==> src/rtl/adc_capture_pkg.sv <==
// adc_capture_pkg: shared FSM state encodings and capture mode constants
package adc_capture_pkg;
  typedef logic [1:0] state_t;
  localparam state_t IDLE      = 2'd0;
  localparam state_t WAIT_TRIG = 2'd1;
  localparam state_t CAPTURE   = 2'd2;
  localparam state_t DONE      = 2'd3;
  localparam logic MODE_FREE = 1'b0;
  localparam logic MODE_TRIG = 1'b1;
endpackage

==> src/rtl/adc_capture_trig_det.sv <==
// adc_trig_det: level-crossing detector over accepted samples, first sample after clear only primes
module adc_trig_det #(
  parameter int SAMPLE_W = 10
) (
  input  logic                clk50,
  input  logic                reset,
  input  logic                clr,
  input  logic                en,
  input  logic                rising,
  input  logic [SAMPLE_W-1:0] cur,
  input  logic [SAMPLE_W-1:0] level,
  output logic                hit
);
  logic [SAMPLE_W-1:0] prev;
  logic                primed;
  always_ff @(posedge clk50) begin
    if (reset || clr) begin
      prev   <= '0;
      primed <= 1'b0;
    end else if (en) begin
      prev   <= cur;
      primed <= 1'b1;
    end
  end
  assign hit = en && primed && (rising ? (prev < level && cur >= level)
                                       : (prev >= level && cur < level));
endmodule

==> src/rtl/adc_capture.sv <==
// adc_capture: registers ADC samples, decimates, packs LANES samples per FIFO word, free-run or triggered frames
module adc_capture
  import adc_capture_pkg::*;
#(
  parameter int SAMPLE_W = 10,
  parameter int LANES    = 4,
  parameter int DECIM_W  = 8,
  parameter int LEN_W    = 16,
  localparam int WORD_W  = SAMPLE_W * LANES
) (
  input  logic                clk50,
  input  logic                reset,
  input  logic [SAMPLE_W-1:0] adpin,
  input  logic                adcovr,
  input  logic                arm,
  input  logic                trig_mode,
  input  logic                trig_rising,
  input  logic [SAMPLE_W-1:0] trig_level,
  input  logic [DECIM_W-1:0]  decim,
  input  logic [LEN_W-1:0]    frame_len,
  input  logic                afull,
  output logic [WORD_W-1:0]   odata,
  output logic                wren,
  output logic                busy,
  output logic                done,
  output logic                ovr_sticky,
  output logic [15:0]         drop_cnt
);
  localparam int LW = LANES > 1 ? $clog2(LANES) : 1;
  state_t                    state, nxt;
  logic [SAMPLE_W-1:0]       in_reg, level_l;
  logic                      ovr_reg, mode_l, rising_l;
  logic [DECIM_W-1:0]        decim_l, dcnt;
  logic [LEN_W-1:0]          len_l, wcnt;
  logic [LW-1:0]             lane;
  logic [WORD_W-1:0]         shreg, pack_word, shifted;
  logic [WORD_W+SAMPLE_W-1:0] cat;
  logic                      word_vld, leave, accept, hit, pack, last, word_end, frame_end;
  assign leave     = state == IDLE && arm;
  assign busy      = state == WAIT_TRIG || state == CAPTURE;
  assign done      = state == DONE;
  assign accept    = busy && dcnt == '0;
  assign pack      = accept && (state == CAPTURE || (hit && len_l != '0));
  assign last      = lane == LW'(LANES - 1);
  assign cat       = {in_reg, shreg};
  assign shifted   = WORD_W'(cat >> SAMPLE_W);
  // word bookkeeping happens one cycle after packing, aligned with the FIFO write
  assign word_end  = word_vld && state == CAPTURE;
  assign frame_end = word_end && mode_l == MODE_TRIG && wcnt + 1'b1 == len_l;
  adc_trig_det #(.SAMPLE_W(SAMPLE_W)) u_trig (
    .clk50(clk50), .reset(reset), .clr(leave), .en(accept && state == WAIT_TRIG),
    .rising(rising_l), .cur(in_reg), .level(level_l), .hit(hit)
  );
  always_comb begin
    nxt = (state != IDLE && !arm) ? IDLE :
          leave ? (trig_mode == MODE_TRIG ? WAIT_TRIG : CAPTURE) :
          (state == WAIT_TRIG && hit) ? (len_l == '0 ? DONE : CAPTURE) :
          frame_end ? DONE : state;
  end
  always_ff @(posedge clk50) begin
    if (reset) begin
      state <= IDLE;
      in_reg <= '0;
      ovr_reg <= 1'b0;
      mode_l <= MODE_FREE;
      rising_l <= 1'b0;
      level_l <= '0;
      decim_l <= '0;
      len_l <= '0;
      dcnt <= '0;
      lane <= '0;
      wcnt <= '0;
      shreg <= '0;
      pack_word <= '0;
      word_vld <= 1'b0;
      odata <= '0;
      wren <= 1'b0;
      ovr_sticky <= 1'b0;
      drop_cnt <= '0;
    end else begin
      state <= nxt;
      in_reg <= adpin;
      ovr_reg <= adcovr;
      wren <= word_end && !afull;
      if (word_end && !afull) odata <= pack_word;
      if (word_end && afull && drop_cnt != 16'hFFFF) drop_cnt <= drop_cnt + 1'b1;
      if (word_end) wcnt <= wcnt + 1'b1;
      word_vld <= pack && last;
      if (busy) dcnt <= dcnt == decim_l ? '0 : dcnt + 1'b1;
      if (pack) begin
        shreg <= shifted;
        lane <= last ? '0 : lane + 1'b1;
        if (last) pack_word <= shifted;
        if (ovr_reg) ovr_sticky <= 1'b1;
      end
      if (leave) begin
        mode_l <= trig_mode;
        rising_l <= trig_rising;
        level_l <= trig_level;
        decim_l <= decim;
        len_l <= frame_len;
        ovr_sticky <= 1'b0;
        drop_cnt <= '0;
        lane <= '0;
        dcnt <= '0;
        wcnt <= '0;
      end
    end
  end
endmodule

==> config.mk <==
export PLATFORM = asap7
export DESIGN_NAME = adc_capture
export DESIGN_NICKNAME = d
export VERILOG_FILES = /design/src/rtl/adc_capture_pkg.sv /design/src/rtl/adc_capture_trig_det.sv /design/src/rtl/adc_capture.sv
export SDC_FILE = /design/constraint.sdc
export NUM_CORES = 1
export LEC_CHECK = 0
export BUFFER_PORTS_ARGS = -buffer_cell BUFx2_ASAP7_75t_R
export CAP_MARGIN = 20
export CORE_MARGIN = 0.75
export CORE_UTILIZATION = 40
export CORNER = WC
export DETAILED_ROUTE_END_ITERATION = 10
export GPL_TIMING_DRIVEN = 0
export SYNTH_ARGS = -nofsm -noshare
export SYNTH_HDL_FRONTEND = slang
export SYNTH_SLANG_ARGS = --single-unit
==> constraint.sdc <==
# times in ps, capacitances in fF
create_clock -name clk50 -period 690 [get_ports clk50]
set_clock_uncertainty 20 [all_clocks]
set_input_delay 138 -clock clk50 [delete_from_list [all_inputs] [get_ports clk50]]
set_output_delay 138 -clock clk50 [all_outputs]
set_load 2 [all_outputs]
==> results of run 1 <==
==> power groups by stage <==
stage | Combinational [mW] | Clock [mW] | Sequential, mW
3_3_place_gp | 0.109 | 0 | 0.341
2_1_floorplan | 0.0943 | 0 | 0.337
6_report | 0.111 | 0.242 | 0.331
3_5_place_dp | 0.110 | 0 | 0.341
5_1_grt | 0.117 | 0.256 | 0.332
4_1_cts | 0.111 | 0.246 | 0.331
==> layout make-up <==
type / instances / area share
Multi-Input combinational cell: 592 / 0.3899
Sequential cell: 215 / 0.3722
Inverter: 122 / 0.03168
Clock inverter: 1 / 0.0006059
Timing Repair Buffer: 145 / 0.06379
Buffer: 177 / 0.07764
Tap cell: 140 / 0.02423
Clock buffer: 47 / 0.03999
==> worst max-delay path, stage by stage (launching register included) <==
cell	delay, ps
DFFHQNx1	93
OR5x1	80
BUFx6f	33
BUFx2	33
BUFx6f	27
OR3x1	52
XNOR2x2	44
OR4x1	58
OR5x1	72
OR5x1	67
NAND2x1	24
BUFx3	31
OA221x2	30
==> worst max path at each step <==
stage / start / end / slack, ps / cells after the start
3_3_place_gp: wcnt[0] / state[1] / -50 / 12
5_1_grt: wcnt[0] / state[0] / -21 / 12
2_1_floorplan: wcnt[0] / state[1] / -14 / 12
6_report: wcnt[4] / state[0] / 2 / 12
3_5_place_dp: wcnt[0] / state[1] / -49 / 12
4_1_cts: wcnt[1] / state[0] / -22 / 12
==> stage by stage <==
step / area (sq um) / setup TNS [ps] / instances / setup WS [ps] / power, mW
after CTS: 167.5 / -30.30 / 1425 / -21.80 / 0.6881
after detailed placement: 159.2 / -397.8 / 1359 / -48.90 / 0.4504
after global placement: 159.2 / -274.9 / 1359 / -49.80 / 0.4501
after global routing: 168.5 / -22.64 / 1439 / -21.03 / 0.7051
final: 168.5 / 0 / 1439 / 2.436 / 0.6840
after floorplan: 147.2 / -14.13 / 1110 / -14.13 / 0.4318
==> kinds of logic after synthesis <==
| family | count (synthesis) | share of synthesized area |
|---|---|---|
| buffers and inverters | 303 | 0.1279 |
| AO/OA/AOI/OAI | 204 | 0.1807 |
| XOR/XNOR | 54 | 0.05893 |
| AND/OR/NAND/NOR | 329 | 0.2022 |
| flip-flops | 215 | 0.4259 |
| adder cells (fa/ha/maj) | 5 | 0.004457 |
==> synthesized netlist by cell type, drive strengths merged <==
| master | n |
|---|---|
| OR5 | 10 |
| NOR2 | 12 |
| AOI211 | 43 |
| XOR2 | 23 |
| NAND2 | 125 |
| AOI21 | 3 |
| NOR3 | 2 |
| AND5 | 2 |
| DFFHQN | 215 |
| AO22 | 3 |
| MAJ | 5 |
| OA221 | 1 |
| AO221 | 2 |
| AO222 | 1 |
| OA222 | 2 |
| AOI22 | 1 |
| AO31 | 1 |
| OR3 | 26 |
| AO21 | 5 |
| BUF | 181 |
| OAI21 | 13 |
| AND3 | 32 |
| OA21 | 7 |
| XNOR2 | 31 |
| AND4 | 7 |
| OR4 | 11 |
| NAND3 | 2 |
| OR2 | 26 |
| AND2 | 74 |
| OA211 | 122 |
| INV | 122 |
==> routing by layer <==
layer  track usage  up-vias  share of wire
M3          0.1506      362           0.46
M2          0.1893     5223           0.44
M7               0        -              0
M5         0.01732        0          0.032
M6               0        0              0
M4         0.01945       88          0.063
M1               -     3911              -
==> repair_timing <==
| item | CTS | global route |
|---|---|---|
| hold buffers | 11 | 0 |
| hold endpoints to repair | 11 | 0 |
| gates resized for setup | 11 | 3 |
| pin swaps | 8 | 8 |
| endpoints found under the setup margin | 70 | 65 |
| setup buffers | 8 | 17 |
==> out/qor.yml, run 1 <==
overflow: 0
clk_transition_reported_paths_ps: 23
peakVddDrop_mv: 1.338
cts_htree_levels: 1
first_global_vias: 8607
cts_made_buffers: 28
leakage_nw: 2270
p_switching_mw: 0.1647
clkPwrFrac: 0.354
swShare: 0.2408
start_kind: "flip-flop"
die-area_sq_um: 427.8
drv_cap: 0
netlist_area_sq_um: 147.2
synthDistinctLibCells: 35
final_common_cell: "BUFx2"
min_path_type: "in -> reg"
timing.rr.start: "wcnt[4]"
syn_to_final_growth_pct: 14.44
hold_ws_ps: 22.85
ys_seq_area_frac: 0.4259
min_from: "reset"
yosysWarnings: 1
grt_first_pass_wirelength_microns: 4341
crit_path_end_kind: "flip-flop"
dp_hpwl_microns: 2042
utilization: 0.4650
clk_latency_ps: 145
p_per_area_nw_per_um2: 4061
fin_crit_sh: 0.9965
vias_per_cell: 6.660
arrival_ps: 793
io_pins: 111
wl_m4_microns: 179
timing.rr.end: "state[0]"
multi_input_area_sq_um: 65.68
postSynthAreaPerCell_sq_um: 0.1326
cp.required_ps: 795
drt_wl_total_microns: 2820
m3WireLength_microns: 1302
slew_headroom: 0.5652
path_class: "reg -> reg"
synth_top_cell_by_area: "DFFHQNx1"
std_cell_rows: 70
gp_congestion: 0.5487
status: "complete, no violations"
clockRootBuffer: "BUFx4"
route.detailed.drc: 0
antenna_left: 0
layout_common_cells: "BUFx2 (319), DFFHQNx1 (215), NAND2x1 (124), INVx1 (122), OA211x2 (122)"
core_sq_um: 362.3
drive_gt1_frac: 0.5112
hold_viol: 0
cts_tree: "built"
final-seq-area_sq_um: 62.69
cts_buffer_depth: 3
via_count: 9584
ys_ff_latch: 215
p_int_mw: 0.5171
drv_slew: 0
holdPathEnd: "pack_word[39]"
wl_per_cell_microns: 1.960
syn_nets: 1161
port_buffers: 109
r2r_cells: 12
drtPass1Iterations: 3
initial_core_util: 0.4063
synthTopCellsByArea: "DFFHQNx1 (43%), OA211x2 (9.7%), BUFx2 (8.8%)"
die_h_microns: 20.68
fp.dieW_microns: 20.68
reg_top3: "odata x40, pack_word x40, shreg x30"
min_period_ps: 687.6
power_frac_comb: 0.162
synthCells: 1110
synth_top_area_frac: 0.4259
rsz0062_at_grt: "yes"
antennaDiodeCount: 0
hold_depth: 2
drt_iter0_markers: 223
fmaxAchievable_ghz: 1.454
cts.sinks: 215
critical_path.max_fanout: 5
wl_m2_microns: 1246
setup_viol: 0
grt_usage: 0.07727
r2r_slack_ps: 2
nNetsFinal: 1332
n_fill_cell: 1848
p_seq_frac: 0.484
tightest_slew_ps: 139.1
grt_max_degree: 14
Note: power is estimated with default switching activity, not from simulation.
==> inputs of run 2 (changes only) <==
--- a/config.mk
+++ b/config.mk
@@ -8,10 +8,11 @@
 export BUFFER_PORTS_ARGS = -buffer_cell BUFx2_ASAP7_75t_R
 export CAP_MARGIN = 20
 export CORE_MARGIN = 0.75
-export CORE_UTILIZATION = 40
+export CORE_UTILIZATION = 54
 export CORNER = WC
 export DETAILED_ROUTE_END_ITERATION = 10
 export GPL_TIMING_DRIVEN = 0
+export PLACE_DENSITY = 0.78
 export SYNTH_ARGS = -nofsm -noshare
 export SYNTH_HDL_FRONTEND = slang
 export SYNTH_SLANG_ARGS = --single-unit
==> constraint.sdc (replaced) <==
# times in ps, capacitances in fF
create_clock -name clk50 -period 590 [get_ports clk50]
set_clock_uncertainty 20 [all_clocks]
set_input_delay 118 -clock clk50 [delete_from_list [all_inputs] [get_ports clk50]]
set_output_delay 118 -clock clk50 [all_outputs]
set_load 2 [all_outputs]
==> out/qor.yml, run 2 (same netlist as run 1, synthesis figures left out) <==
syn_to_final_growth_pct: 21.22
final-seq-area_sq_um: 62.71  # about the same
crit_chain: "OR5x1, OR3x2, XNOR2x1, OR5x1, OR4x1, OR5x1, OR5x1, NAND2x1, BUFx3, OA221x2"
min_period_ps: 674.2  # -13.41 ps
fmaxAchievable_ghz: 1.483  # +2.0%
vias_per_cell: 6.829  # +2.5%
hold_viol: 0  # unchanged
drv_slew: 0  # unchanged
drt_iter0_markers: 198  # -11%
slowest_delay_ps: 96  # +3 ps
drv_cap: 0  # unchanged
cts.sinks: 215  # unchanged
setup_viol: 75  # +75
grt_usage: 0.1033  # +0.02607
io_pins: 111  # unchanged
die-area_sq_um: 324.4  # -24%
gp_congestion: 0.5804  # +5.8%
arrival_ps: 777  # -16 ps
core_sq_um: 266.8  # -26%
start_kind: "flip-flop"
cts_buffer_depth: 3  # unchanged
layout_common_cells: "BUFx2 (326), DFFHQNx1 (214), OA211x2 (122), INVx1 (115), NAND2x1 (95)"
cts_tree: "built"
crit_path_end_kind: "flip-flop"
fp.dieW_microns: 18.01  # -13%
rsz0062_at_grt: "yes"
port_buffers: 109  # unchanged
leakage_nw: 2554  # +13%
final_common_cell: "BUFx2"
antenna_left: 0  # unchanged
status: "complete, but fails checks"
min_path_type: "in -> reg"
drt_wl_total_microns: 2828  # +0.28%
cp.required_ps: 693  # -102 ps
fin_ws_ps: -84.15  # -86.59 ps
cts_htree_levels: 1  # unchanged
antennaDiodeCount: 0  # unchanged
wl_per_cell_microns: 1.938  # -1.1%
path_class: "reg -> reg"
grt_first_pass_wirelength_microns: 4421  # +1.8%
grt_max_degree: 14  # unchanged
via_count: 9964  # +4.0%
dp_hpwl_microns: 1927  # -5.6%
first_global_vias: 9273  # +7.7%
fin_setup_tns_ps: -3173  # -3173 ps
die_h_microns: 18.01  # -13%
slew_headroom: 0.6625  # +0.09733
multi_input_area_sq_um: 68.37  # +4.1%
peakVddDrop_mv: 3.457  # +160%
violations: "setup timing"
crit_top_cell: "OR5x1"
cp_slowest_cell: "OR5x1"
n_fill_cell: 1265  # -32%
clk_transition_reported_paths_ps: 23  # about the same
initial_core_util: 0.5517  # +0.1454
hold_ws_ps: 9.530  # -13.32 ps
clockRootBuffer: "BUFx4"
power.total_mw: 0.8267  # +21%
std_cell_rows: 60  # -14%
dp_cells: 1339  # -1.5%
cts_made_buffers: 26  # -7.1%
fin_crit_sh: 1.143  # +0.1462
nNetsFinal: 1376  # +3.3%
reg_top3: "odata x40, pack_word x40, shreg x30"
drtPass1Iterations: 4  # +1
drive_gt1_frac: 0.5586  # +0.04746
utilization: 0.6687  # +0.2038
p_per_area_nw_per_um2: 4633  # +14%
clk_latency_ps: 145  # about the same
overflow: 0  # unchanged
fin_cells: 1459  # +1.4%
tightest_slew_ps: 108.0  # -31.14 ps
critical_path.max_fanout: 4  # -1
route.detailed.drc: 0  # unchanged
run 2: cell types whose count changed in the layout (fill, tap and decap cells not counted), moves of 5 or more:
cell | before | now
BUFx12f | 0 | 20
BUFx2 | 319 | 326
BUFx3 | 9 | 14
BUFx6f | 3 | 16
INVx1 | 122 | 115
INVx2 | 0 | 7
NAND2x1 | 124 | 95
NAND2x2 | 1 | 30
run 2: worst paths after layout:
kind | from | slack, ps | endpoint | cells past startpoint
setup / recovery | wcnt[4] | -84 | state[0] | 10
hold / removal | adpin[6] | 10 | in_reg[6] | 3
setup reg to reg | wcnt[4] | -84 | state[0] | 10
hold reg to reg | shreg[10] | 69 | pack_word[0] | 1
run 2: repair_timing:
action                                  in CTS  in global routing
pin swaps                                   53                 40
gates cloned                                 9                  2
endpoints found under the setup margin      81                117
hold endpoints to repair                    11                  9
gates resized for setup                     75                 44
hold buffers                                11                  9
setup buffers                               64                 27
run 2: worst max-delay path: cells and delay by family, from the launching register on:
family	cells	cell delay, ps
buffers and inverters	1	31
AOI/OAI and AO/OA	1	29
DFF	1	93
xor gates and xnor gates	1	34
and+or+nand+nor	7	445
run 2: final cells by class:
| type | count | area share |
|---|---|---|
| plain buffers | 141 | 0.06431 |
| repair buffers | 227 | 0.1150 |
| inverters | 122 | 0.03048 |
| flip-flops and latches | 215 | 0.3514 |
| multi-input cells | 592 | 0.3832 |
| well taps | 120 | 0.01961 |
| clock buffers | 42 | 0.03604 |
run 2: stage by stage:
| stage | area [sq um] | setup WS (ps) |
|---|---|---|
| 6_report | 178.4 | -84.15 |
| 5_1_grt | 178.4 | -104.8 |
| 4_1_cts | 175.4 | -117.5 |
| 3_5_place_dp | 161.9 | -146.3 |
| 3_3_place_gp | 161.9 | -143.6 |
| 2_1_floorplan | 150.5 | -114.1 |
run 2: report_power, final:
group | total, mW | switching [mW] | internal, mW
combinational | 0.164 | 0.0659 | 0.0965
sequential | 0.388 | 0.0193 | 0.368
clock | 0.274 | 0.115 | 0.160
total | 0.827 | 0.200 | 0.624
run 2: routing by layer:
layer,track usage,vias up,wire (microns),share of wire
M6,0,0,0,0
M5,0.02210,0,83,0.029
M7,0,-,0,0
M4,0.02425,108,238,0.084
M2,0.2317,5351,1063,0.38
M3,0.2229,511,1442,0.51
M1,-,3994,-,-
